===== config.mk =====
export PLATFORM = ihp-sg13g2
export DESIGN_NAME = booth_mult_arbiter
export DESIGN_NICKNAME = d
export VERILOG_FILES = /design/src/rtl/booth_mult_arbiter.sv
export SDC_FILE = /design/constraint.sdc
export NUM_CORES = 1
export LEC_CHECK = 0
export ABC_AREA = 1
export BUFFER_PORTS_ARGS = -buffer_cell sg13g2_buf_2
export CAP_MARGIN = 20
export CORE_ASPECT_RATIO = 2
export CORE_MARGIN = 22
export CORE_UTILIZATION = 26
export CTS_CLUSTER_DIAMETER = 100
export DETAILED_ROUTE_END_ITERATION = 7
export PLACE_DENSITY_LB_ADDON = 0.12
export SYNTH_ARGS = -nofsm -noshare
export SYNTH_HDL_FRONTEND = slang
export SYNTH_SLANG_ARGS = --single-unit
export TNS_END_PERCENT = 30

===== constraint.sdc =====
create_clock -name clk -period 2.4 [get_ports clk]
set_input_delay 0.72 -clock clk [delete_from_list [all_inputs] [get_ports clk]]
set_output_delay 0.72 -clock clk [all_outputs]
set_load 0.02 [all_outputs]

===== src/rtl/booth_mult_arbiter.sv =====
// Round-robin arbiter that lends one shared Booth multiplier to N_REQ requesters.
// Each grant runs IDLE -> LAUNCH -> WAIT -> RESP; WAIT aborts with an error after TIMEOUT cycles.
module booth_mult_arbiter #(
  parameter int N_REQ   = 4,
  parameter int WIDTH   = 16,
  parameter int TIMEOUT = 64
) (
  input  logic                     clk,
  input  logic                     rst,
  input  logic [N_REQ-1:0]         req,
  input  logic [N_REQ*WIDTH-1:0]   op_a,
  input  logic [N_REQ*WIDTH-1:0]   op_b,
  output logic [N_REQ-1:0]         ack,
  output logic [2*WIDTH-1:0]       rsp_product,
  output logic                     rsp_err,
  output logic                     busy,
  output logic                     mul_start,
  output logic                     mul_rst,
  output logic [WIDTH-1:0]         mul_a,
  output logic [WIDTH-1:0]         mul_b,
  input  logic                     mul_done,
  input  logic [2*WIDTH-1:0]       mul_product
);
  localparam int PW = (N_REQ > 1) ? $clog2(N_REQ) : 1;
  localparam int CW = $clog2(TIMEOUT);

  typedef enum logic [1:0] {IDLE, LAUNCH, WAIT, RESP} state_t;

  state_t             state_q, state_d;
  logic [PW-1:0]      ptr_q, gnt_id_q;
  logic [CW-1:0]      cnt_q;
  logic [2*WIDTH-1:0] prod_q;
  logic               err_q;
  logic [WIDTH-1:0]   mul_a_q, mul_b_q;

  logic [WIDTH-1:0]   a_arr [N_REQ];
  logic [WIDTH-1:0]   b_arr [N_REQ];
  logic               win_found;
  logic [PW-1:0]      win_id, sel;
  int                 idx;

  for (genvar g = 0; g < N_REQ; g++) begin : g_slice
    assign a_arr[g] = op_a[g*WIDTH +: WIDTH];
    assign b_arr[g] = op_b[g*WIDTH +: WIDTH];
  end

  // First requester at or after ptr, wrapping around.
  always_comb begin
    win_found = 1'b0;
    win_id    = '0;
    sel       = '0;
    idx       = 0;
    for (int i = 0; i < N_REQ; i++) begin
      idx = int'(ptr_q) + i;
      if (idx >= N_REQ) idx = idx - N_REQ;
      sel = PW'(idx);
      if (!win_found && req[sel]) begin
        win_found = 1'b1;
        win_id    = sel;
      end
    end
  end

  always_comb begin
    state_d = state_q;
    case (state_q)
      IDLE:    if (win_found) state_d = LAUNCH;
      LAUNCH:  state_d = WAIT;
      WAIT:    if (mul_done || cnt_q == CW'(TIMEOUT-1)) state_d = RESP;
      RESP:    state_d = IDLE;
      default: state_d = IDLE;
    endcase
  end

  always_ff @(posedge clk) begin
    if (rst) begin
      state_q  <= IDLE;
      ptr_q    <= '0;
      gnt_id_q <= '0;
      cnt_q    <= '0;
      prod_q   <= '0;
      err_q    <= 1'b0;
      mul_a_q  <= '0;
      mul_b_q  <= '0;
    end else begin
      state_q <= state_d;
      case (state_q)
        IDLE: begin
          if (win_found) begin
            gnt_id_q <= win_id;
            mul_a_q  <= a_arr[win_id];
            mul_b_q  <= b_arr[win_id];
          end
        end
        LAUNCH: cnt_q <= '0;
        WAIT: begin
          // mul_done wins over a simultaneous timeout.
          if (mul_done) begin
            prod_q <= mul_product;
            err_q  <= 1'b0;
          end else if (cnt_q == CW'(TIMEOUT-1)) begin
            prod_q <= '0;
            err_q  <= 1'b1;
          end else begin
            cnt_q <= cnt_q + CW'(1);
          end
        end
        RESP: ptr_q <= (gnt_id_q == PW'(N_REQ-1)) ? '0 : gnt_id_q + PW'(1);
        default: ;
      endcase
    end
  end

  always_comb begin
    ack         = '0;
    rsp_product = '0;
    rsp_err     = 1'b0;
    if (!rst && state_q == RESP) begin
      ack[gnt_id_q] = 1'b1;
      rsp_product   = prod_q;
      rsp_err       = err_q;
    end
  end

  assign busy      = !rst && (state_q != IDLE);
  assign mul_start = !rst && (state_q == LAUNCH);
  assign mul_rst   = rst || (state_q == RESP);
  assign mul_a     = mul_a_q;
  assign mul_b     = mul_b_q;
endmodule


; After elaboration in Yosys (flattened, before gate mapping)
; Cells that the tools add are included.
[totals]
regBits = 77
out_inout_bits = 72
elab_cells = 101
[op_classes]
n_addsub = 9
magnitude_cmp = 11
eq_ne = 9
n_mux = 42
n_bitwise = 1
reduce_logical = 21
[ops]
columns = operator, n
row1 = $mux 32, 3
row2 = $bmux 16 s2, 2
row3 = $mux 16, 4
row4 = $mux 2, 11
row5 = $lt 2x3->1 const B, 5
row6 = $ge 3x3->1 const B, 4
row7 = $mux 1, 12
row8 = $mux 6, 2
row9 = $pmux 6 s2, 1
row10 = $bmux 1 s2, 4
row11 = $ne 2x2->1 const B, 4
row12 = $pmux 2 s4, 1
row13 = $sub 2x1->2 const B, 4
row14 = $logic_and 1x1->1, 7
row15 = $add 2x2->3 const B, 2
row16 = $add 6x1->6 const B, 1
row17 = $eq 2x2->1 const B, 3
row18 = $eq 6x6->1 const B, 1
row19 = $reduce_and 2->1, 3
row20 = $reduce_bool 2->1, 3
row21 = $logic_not 1->1, 4
row22 = $mux 4, 1
row23 = $add 2x1->3 const B, 1
row24 = $ge 2x3->1 const B, 1
row25 = other kinds (8), 9

; Logic depth before layout (Yosys ltp)
; Gate-level depths: netlist of run 1.
[depth]
ltp_word = 18
ltp_mapped = 16
ltp_nobuf = 15

; Least setup slack after synthesis of run 1
; No wires, ideal clock.
[synth_timing]
path_type = input to output
startpoint = in rst
endpoint = out rsp_product[0]
t_arrival_ns = 1.312
t_required_ns = 1.680
slack_ns = 0.368
path_stages = 5
path_buffers = 2
path_cell_list = buf_1 -> nor2_1 -> inv_1 -> buf_1 -> nor2b_1
[synth_via]
elab_chain_len = 3
[synth_lines]
columns = item, line
row1 = "start, declared", 9  ; input logic rst,
row2 = $logic_not 1->1, 118  ; if (!rst && state_q == RESP) begin
row3 = $logic_and 1x1->1, 118
row4 = $mux 32, 118
row5 = "end, declared", 14  ; output logic [2*WIDTH-1:0] rsp_product,
; No other way between the ends.

; Final worst setup path of run 1
; Ends and elaborated chain as after synthesis.

==> results of run 1 <==
==> cell type report <==
class	count	area [sq um]
tie	77	559
clock buffer	17	749
multi-input combinational	527	4390
clock inverter	3	16.3
inverter	41	232
sequential	77	3770
fill	2326	21100
timing repair buffer	310	2730
==> power by group through the flow <==
stage | Clock (mW) | Combinational [mW] | Sequential, mW
floorplan | 0 | 0.621 | 2.05
global placement | 0 | 1.07 | 2.00
detailed placement | 0 | 1.07 | 2.00
CTS | 1.48 | 1.08 | 1.99
global route | 1.53 | 1.19 | 2.00
finish | 1.44 | 1.05 | 1.99
==> how the worst max path moves through the flow <==
stage | startpoint | endpoint | cells past startpoint
6_report | rst | rsp_product[0] | 7
5_1_grt | rst | rsp_product[21] | 7
4_1_cts | rst | rsp_product[23] | 7
3_5_place_dp | rst | rsp_product[23] | 7
3_3_place_gp | rst | rsp_product[27] | 7
2_1_floorplan | rst | rsp_product[0] | 5
==> worst max-delay path: stages <==
cell and delay (ns):
buf_2 0.09, nor2_1 0.10, inv_1 0.16, buf_4 0.14, buf_2 0.11, nor2b_1 0.07, buf_2 0.11
==> per-stage QoR <==
stage	cell area, sq um	hold slack [ns]	power, mW
3_5_place_dp	11700	0.281	3.08
2_1_floorplan	9440	0.262	2.68
4_1_cts	12400	0.291	4.55
6_report	12400	0.290	4.48
3_3_place_gp	11700	0.277	3.07
5_1_grt	12400	0.295	4.72
==> Yosys cell counts (2+ instances only) <==
cell type  count  area [sq um]
a21oi_1       18           163
a21oi_2        2          29.0
a22oi_1       32           347
buf_1         20           145
buf_2         12           109
buf_4          5          72.6
buf_8          5           118
dfrbpq_1      77          3770
inv_1         38           207
inv_2          2          14.5
nand2_1      221          1600
nand2_2       19           207
nand3_1       45           408
nor2_1        70           508
nor2_2         7          76.2
nor2b_1       58           526
nor3_1        15           136
o21ai_1       35           318
==> per-layer routing <==
metal	share of wire, %	vias up	GRT usage (%)
Metal5	0	-	0
Metal4	2.7	0	0.136
Metal3	44	65	11.0
Metal2	53	2286	18.7
Metal1	-	2907	-
==> sequential cells by signal, summed over array words and instances (netlist names) <==
signal and cells:
err_q 1, prod_q 32, mul_a 16, ptr_q 2
cnt_q 6, gnt_id_q 2, mul_b 16, state_q 2
==> kinds of logic after synthesis <==
logic type / count (synthesis) / share of synthesized area (%)
buffers and inverters: 84 / 8.13
AOI/OAI and AO/OA: 87 / 9.64
DFF: 77 / 42.5
xor gates and xnor gates: 2 / 0.327
other: 1 / 0.0817
and+or+nand+nor: 438 / 39.4
==> summary.txt, run 1 <==
Global routing
  • Number of global-route vias before repair: 5,440
  • Grt total ovfl: 0
  • Overall routing resource usage: 7.23%
  • Largest net degree at the start of global routing: 17
  • Initial antenna violation count: 0
  • Global-route wire length before repair: 41,100 um

Drt
  • Routed WL: 28,600 um
  • Vias per inst: 5.00
  • WL per Instance: 27.1 um
  • ANT nets after route: 0
  • DRT iter0 DRCs: 246
  • Vias: 5,258
  • Metal2 WL: 15,300 um
  • TritonRoute pass-1 iters: 4
  • DRC Markers: 0
  • Metal3 routed WL: 12,500 um
  • Metal4 WL: 771 um

Timing
  • Min setup slack post-route: 0.178 ns
  • Post-route minimum period: 2.22 ns
  • Pin slew with the least headroom to its limit: 0.249 ns
  • Final Max Slew Viols: 0
  • RSZ-0062 raised after global routing: false
  • Fmax: 0.450 GHz
  • Max-fanout violation count: 1
  • Final setup fails: 0
  • Slew margin rel.: 90.1%
  • Worst Clk Skew: 0.00266 ns
  • Final Cycle Share: 92.6%
  • Final Hold Viols: 0
  • Setup TNS: 0 ns

Pwr
  • Internal power: 3.34 mW
  • Sw frac: 25.5%
  • Comb power frac: 23.5%
  • Sequential Power Share: 44.3%
  • Clock network fraction of total power: 32.2%
  • Leakage power: 1360 nW
  • Net Switching: 1.14 mW
  • P per Cell Area: 360 nW/um^2
  • Worst vdd ir: 7680 uV

Floorplan
  • Die width: 175 um
  • # rows: 68
  • Initial Util: 26.5%
  • TAP cells: 0
  • Die area: 53,400 sq um
  • I/O pin count: 239
  • Die height: 305 um
  • Core Footprint: 33,600 sq um

Clock network
  • Skew-Pair Late Insertion Delay: 0.30 ns
  • Clock tree buffer depth: 2
  • Htree depth: 4
  • Cts hold-fix bufs: 0
  • Post-CTS setup buffer count: 0
  • CTS tree: done
  • Quantity of gates resized following cts: 0
  • Clock root buffer: buf_8
  • Num CTS Buffers: 17
  • CTS clk-pin slew, worst paths: 0.03 ns
  • Num Clock Sinks: 77

Cells and area
  • Share of post-route cells with drive strength above 1: 28.0%
  • Post-Layout Cell Count: 1,052
  • Most frequent cells in the layout: buf_2, nand2_1, dfrbpq_1, tiehi, nor2_1
  • Nets: 1,218
  • Ant. Diodes: 0
  • Most common cell after layout, fill and taps aside: buf_2
  • Area grow syn2layout: 40.1%
  • Core Util, Final: 37.1%

Worst setup path
  • CP Max Fanout: 8
  • Startpoint types: primary input
  • Arrival time worst endpoint: 1.50 ns
  • R2R setup slack: 0.53 ns
  • Worst r2r path cells: 12
  • Worst EP required: 1.68 ns
  • CP Class: primary input to output pin
  • Startpoint of the worst register-to-register path: ptr_q[0]$_SDFFE_PP0P_
  • Endpoint type of the worst setup path: output pin
  • RR Endpoint: mul_b[15]$_SDFFE_PP0P_

Logic synthesis
  • Syn Inst Count: 689
  • Mapped Area: 8890 sq um
  • Synthesized flop and latch total: 77
  • Distinct cells, synth: 26
  • Top FF cell, synth: dfrbpq_1
  • Synthesized area per cell: 12.9 sq um
  • YS warnings: 1
  • Sequential share of the synthesized area: 42.5%

Min path
  • Hold path depth: 2
  • Worst hold path endpoint: err_q$_SDFFE_PP0P_
  • HP Start: err_q$_SDFFE_PP0P_
  • Worst Hold Class: flip-flop to flip-flop

Placement
  • Post-Place Cells: 1,032
  • Pre-CTS WS: 0.178 ns
  • Placer's final routability congestion estimate: 0.608
  • HPWL after detailed placement: 25,000 um
  • IO buf count: 238

Status
  • Status: finished with violations
  • Failing checks: max-fanout violations

Run
  • Max-cap check violation count: 0
(Power assumes the default switching activity.)
==> run 2: changes to the inputs <==
- ABC_AREA: 1 -> default
- CORE_MARGIN: 22 -> default
- RECOVER_POWER: default -> 100
==> summary.txt, run 2 <==
Status
  • Status: finished with violations
  • Failing checks: max-fanout violations

Timing
  • Post-route minimum period: 2.23 ns (+0.0122 ns)
  • Max-fanout violation count: 1 (unchanged)
  • RSZ-0062 raised after global routing: false
  • Setup TNS: 0 ns (unchanged)
  • Slew margin rel.: 73.1% (-17 points)
  • Final setup fails: 0 (unchanged)
  • Final Max Slew Viols: 0 (unchanged)
  • Fmax: 0.448 GHz (-0.54%)
  • Pin slew with the least headroom to its limit: 0.674 ns (+0.425 ns)
  • Final Hold Viols: 0 (unchanged)
  • Final Cycle Share: 93.1% (+0.51 points)
  • Worst Clk Skew: 0.00418 ns (+0.00152 ns)

Clock network
  • CTS tree: done
  • Clock root buffer: buf_8
  • Htree depth: 4 (unchanged)
  • Num Clock Sinks: 77 (unchanged)
  • CTS clk-pin slew, worst paths: 0.03 ns (about the same)
  • Cts hold-fix bufs: 0 (unchanged)
  • Quantity of gates resized following cts: 0 (unchanged)
  • Post-CTS setup buffer count: 0 (unchanged)
  • Num CTS Buffers: 17 (unchanged)
  • Clock tree buffer depth: 2 (unchanged)
  • Skew-Pair Late Insertion Delay: 0.30 ns (about the same)

Logic synthesis
  • Yosys top cell area share: 48.0% (+5.6 points)
  • Most frequent cell after synthesis: dfrbpq_1
  • Synth area leaders: dfrbpq_1, mux2_1, a22oi_1
  • Distinct cells, synth: 29 (+12%)
  • Syn Inst Count: 458 (-34%)
  • YS warnings: 1 (unchanged)
  • Synthesized flop and latch total: 77 (unchanged)
  • Synth cell count leaders: dfrbpq_1, a22oi_1, and2_1, inv_1, mux2_1
  • Post-synth top area cell: dfrbpq_1
  • Synthesized area per cell: 17.2 sq um (+33%)
  • Top FF cell, synth: dfrbpq_1
  • Sequential share of the synthesized area: 48.0% (+5.6 points)
  • Mapped Area: 7860 sq um (-12%)

Cells and area
  • Most common cell after layout, fill and taps aside: buf_2
  • Top reg by flops: prod_q
  • Most frequent cells in the layout: buf_2, buf_1, dfrbpq_1, tiehi, a22oi_1
  • Nets: 972 (-20%)
  • Ant. Diodes: 0 (unchanged)
  • Share of post-route cells with drive strength above 1: 23.0% (-5.1 points)
  • Post-layout instance area: 11,000 sq um (-11%)
  • Core Util, Final: 37.2% (+0.15 points)
  • Max FFs per register: 32 (unchanged)
  • Area grow syn2layout: 40.3%
  • Post-Layout Cell Count: 806 (-23%)

Worst setup path
  • Endpoint type of the worst setup path: output pin
  • Worst EP required: 1.68 ns (about the same)
  • Startpoint types: primary input
  • Arrival time worst endpoint: 1.51 ns (about the same)
  • CP Max Fanout: 8 (unchanged)
  • CP Class: primary input to output pin

Placement
  • IO buf count: 238 (unchanged)
  • Post-Place Cells: 786 (-24%)
  • HPWL after detailed placement: 18,100 um (-27%)
  • Placer's final routability congestion estimate: 0.614 (+1.0%)
  • Area post-placement: 10,500 sq um (-10%)

Global routing
  • Initial antenna violation count: 0 (unchanged)
  • Overall routing resource usage: 6.39% (-0.83 points)
  • Largest net degree at the start of global routing: 17 (unchanged)
  • Global-route wire length before repair: 31,400 um (-24%)
  • Global routing usage on Metal3: 10.8% (-0.12 points)
  • Number of global-route vias before repair: 4,535 (-17%)
  • Global route hottest layer: Metal2
  • GR Util Metal2: 15.0% (-3.7 points)
  • Metal4 Use GR: 0% (-0.14 points)
  • Grt total ovfl: 0 (unchanged)

Drt
  • ANT nets after route: 0 (unchanged)
  • Vias per inst: 5.12 (+2.5%)
  • DRT iter0 DRCs: 167 (-32%)
  • Vias: 4,130 (-21%)
  • TritonRoute pass-1 iters: 4 (unchanged)
  • Routed WL: 21,300 um (-26%)
  • WL per Instance: 26.4 um (-2.8%)
  • DRC Markers: 0 (unchanged)

Floorplan
  • Die area: 44,400 sq um (-17%)
  • TAP cells: 0 (unchanged)
  • Die height: 281 um (-8.0%)
  • # rows: 64 (-5.9%)
  • Die width: 158 um (-9.6%)
  • I/O pin count: 239 (unchanged)
  • Core Footprint: 29,600 sq um (-12%)
  • Initial Util: 26.5% (+0.063 points)

Min path
  • Worst Hold Class: flip-flop to flip-flop

Pwr
  • P per Cell Area: 352 nW/um^2 (-2.2%)
  • Leakage power: 1200 nW (-12%)
  • Worst vdd ir: 4940 uV (-36%)

Run
  • Max-cap check violation count: 0 (unchanged)
-- run 2: changes by cell type in the layout (fill, tap and decap cells not counted), sizes merged, moves of 13 or more --
cell and delta:
a21oi +14, a221oi +13, a22oi +19, and2 +39, buf -21, mux2 +39, nand2 -205, nand2b +24
nand3 -45, nor2 -62, nor2b -52
-- run 2: logic make-up after synthesis --
kind of cell	share of synthesized area [%]
buffers and inverters	9.56
other	0.0924
DFF	48.0
xor gates and xnor gates	0.739
AOI/OAI and AO/OA	17.1
and+or+nand+nor	14.0
muxes	10.5
-- run 2: critical path, stage by stage --
cell	delay, ns
buf_1	0.12
nor2_1	0.10
buf_1	0.15
buf_1	0.18
and2_1	0.12
buf_1	0.13
-- run 2: worst paths after layout --
kind	startpoint	to	cells past startpoint	slack, ns
worst max-delay path	rst	rsp_product[12]	6	0.17
worst min-delay path	cnt_q[5]$_SDFFE_PP0P_	cnt_q[5]$_SDFFE_PP0P_	2	0.28
worst max register to register	ptr_q[1]$_SDFFE_PP0P_	mul_a[9]$_SDFFE_PP0P_	8	0.54
worst min register to register	cnt_q[5]$_SDFFE_PP0P_	cnt_q[5]$_SDFFE_PP0P_	2	0.28
-- run 2: layout make-up --
type	instances	area, sq um
Tie cell	77	559
Fill cell	2002	18600
Clock buffer	17	749
Multi-Input combinational cell	304	3310
Clock inverter	3	16.3
Timing Repair Buffer	289	2400
Sequential cell	77	3770
Inverter	39	212
-- run 2: layer usage --
| metal | wire (um) | vias to the layer above |
|---|---|---|
| Metal1 | - | 2270 |
| Metal5 | 0 | - |
| Metal2 | 10600 | 1820 |
| Metal4 | 306 | 0 |
| Metal3 | 10400 | 40 |
-- run 2: report_power, final --
part | internal (mW) | total (mW) | switching [mW]
logic | 0.238 | 0.533 | 0.295
clock network | 1.00 | 1.43 | 0.430
registers | 1.88 | 1.92 | 0.0401
-- run 2: through the flow --
stage	worst slack (ns)	hold WS [ns]	total power [mW]
after floorplan	0.377	0.260	2.29
after global placement	0.254	0.273	2.49
after detailed placement	0.202	0.279	2.50
after CTS	0.200	0.287	3.96
after global routing	0.0694	0.304	4.05
final	0.166	0.282	3.88
==> run 3: changes to the inputs <==
- ABC_AREA: default -> 1
- ABC_CLOCK_PERIOD_IN_PS: default -> 2100
- clock period: 2.4 -> 2.1 ns (I/O delays scaled with it)
==> summary.txt, run 3 (synthesis results as in run 1) <==
Pwr
  • P per Cell Area: 414 nW/um^2 (+18%)
  • Worst vdd ir: 15,800 uV (+220%)
  • Leakage power: 1360 nW (+13%)

Cells and area
  • Max FFs per register: 32 (unchanged)
  • Register area: 3770 sq um (unchanged)
  • Area of the multi-input gates: 4360 sq um (+32%)
  • Top reg by flops: prod_q
  • Nets: 1,222 (+26%)
  • Fillcell total: 2,323 (+16%)
  • Most common cell after layout, fill and taps aside: nand2_1
  • Share of post-route cells with drive strength above 1: 21.0% (-1.9 points)
  • Post-Layout Cell Count: 1,056 (+31%)
  • Ant. Diodes: 0 (unchanged)
  • Area grow syn2layout: 39.0%
  • Most frequent cells in the layout: nand2_1, buf_2, buf_1

Drt
  • Routed WL: 28,200 um (+33%)
  • WL per Instance: 26.7 um (+1.3%)
  • Top Layer Used: Metal4
  • Vias: 5,350 (+30%)
  • TritonRoute pass-1 iters: 6 (+2)
  • DRT iter0 DRCs: 198 (+19%)
  • Vias per inst: 5.07 (-1.1%)
  • Metal4 WL: 363 um (+19%)
  • Metal2 WL: 15,000 um (+42%)
  • Metal3 routed WL: 12,800 um (+24%)
  • DRC Markers: 0 (unchanged)
  • ANT nets after route: 0 (unchanged)

Clock network
  • Quantity of gates resized following cts: 0 (unchanged)
  • CTS tree: done
  • Cts hold-fix bufs: 0 (unchanged)
  • CTS clk-pin slew, worst paths: 0.03 ns (about the same)
  • Clock root buffer: buf_8
  • Num Clock Sinks: 77 (unchanged)
  • Post-CTS setup buffer count: 0 (unchanged)
  • Skew-Pair Late Insertion Delay: 0.30 ns (about the same)
  • Clock tree buffer depth: 2 (unchanged)
  • Htree depth: 4 (unchanged)
  • Num CTS Buffers: 17 (unchanged)

Timing
  • RSZ-0062 raised after global routing: false
  • Slew margin rel.: 85.5% (+12 points)
  • Final setup fails: 0 (unchanged)
  • Hold_ws: 0.280 ns (-0.00217 ns)
  • Pin slew with the least headroom to its limit: 0.364 ns (-0.310 ns)
  • Max-fanout violation count: 1 (unchanged)
  • Setup TNS: 0 ns (unchanged)
  • Post-route minimum period: 2.00 ns
  • Final Hold Viols: 0 (unchanged)
  • Final Max Slew Viols: 0 (unchanged)
  • Final Cycle Share: 95.5%
  • Worst Clk Skew: 0.00376 ns (-0.000415 ns)
  • Fmax: 0.499 GHz

Floorplan
  • TAP cells: 0 (unchanged)
  • Die width: 166 um (+4.9%)
  • Initial Util: 26.6% (+0.035 points)
  • # rows: 68 (+6.3%)
  • Die height: 296 um (+5.5%)
  • Core Footprint: 33,400 sq um (+13%)
  • Die area: 49,100 sq um (+11%)
  • I/O pin count: 239 (unchanged)

Global routing
  • Overall routing resource usage: 7.82% (+1.4 points)
  • Largest net degree at the start of global routing: 17 (unchanged)
  • Initial antenna violation count: 0 (unchanged)
  • Global-route wire length before repair: 41,700 um (+33%)
  • Grt total ovfl: 0 (unchanged)
  • Number of global-route vias before repair: 5,517 (+22%)

Placement
  • IO buf count: 238 (unchanged)
  • Post-Place Cells: 1,036 (+32%)
  • Placer's final routability congestion estimate: 0.621 (+1.2%)
  • HPWL after detailed placement: 24,500 um (+35%)

Min path
  • Worst Hold Class: flip-flop to flip-flop

Worst setup path
  • CP Max Fanout: 8 (unchanged)
  • Endpoint type of the worst setup path: output pin
  • Worst EP required: 1.47 ns (-0.21 ns)
  • Arrival time worst endpoint: 1.37 ns (-0.14 ns)
  • Startpoint types: primary input
  • CP Class: primary input to output pin

Status
  • Failing checks: max-fanout violations
  • Status: finished with violations

Run
  • Max-cap check violation count: 0 (unchanged)
[run 3: worst max-delay path, stage by stage]
cell and delay, ns:
buf_1 0.09, nor2_1 0.10, inv_1 0.07, buf_4 0.10
buf_1 0.16, nor2b_1 0.08, buf_1 0.14
[run 3: layer usage]
metal	up-vias	GRT usage, %
Metal3	58	12.2
Metal2	2376	19.8
Metal4	0	0.0733
Metal5	-	0
Metal1	2916	-
[run 3: where the power goes]
group	switching (mW)	internal [mW]	total, mW
combinational	0.743	0.447	1.19
sequential	0.0589	2.21	2.27
clock	0.512	1.14	1.66
[run 3: final timing paths]
path / from / to / slack (ns) / cells after the start
setup / recovery: rst / rsp_product[7] / 0.1 / 7
hold / removal: cnt_q[1]$_SDFFE_PP0P_ / cnt_q[1]$_SDFFE_PP0P_ / 0.28 / 2
hold reg to reg: cnt_q[1]$_SDFFE_PP0P_ / cnt_q[1]$_SDFFE_PP0P_ / 0.28 / 2
setup reg to reg: ptr_q[0]$_SDFFE_PP0P_ / mul_a[11]$_SDFFE_PP0P_ / 0.27 / 15
[run 3: layout make-up]
class | instances | share of cell area, %
clock buffer | 17 | 6.07
clock inverter | 3 | 0.132
inverter | 41 | 1.87
multi-input combinational | 527 | 35.3
sequential | 77 | 30.5
tie | 77 | 4.52
timing repair buffer | 314 | 21.6
[run 3: through the flow]
step | utilization, % | power (mW) | setup WS [ns] | instance area [sq um]
after global routing | 36.9 | 5.40 | 0.0309 | 12400
final | 36.9 | 5.12 | 0.0952 | 12400
after floorplan | - | 3.06 | 0.248 | 9440
after CTS | 37.4 | 5.23 | 0.130 | 12500
after global placement | 35.1 | 3.54 | 0.110 | 11700
after detailed placement | 35.1 | 3.53 | 0.101 | 11700
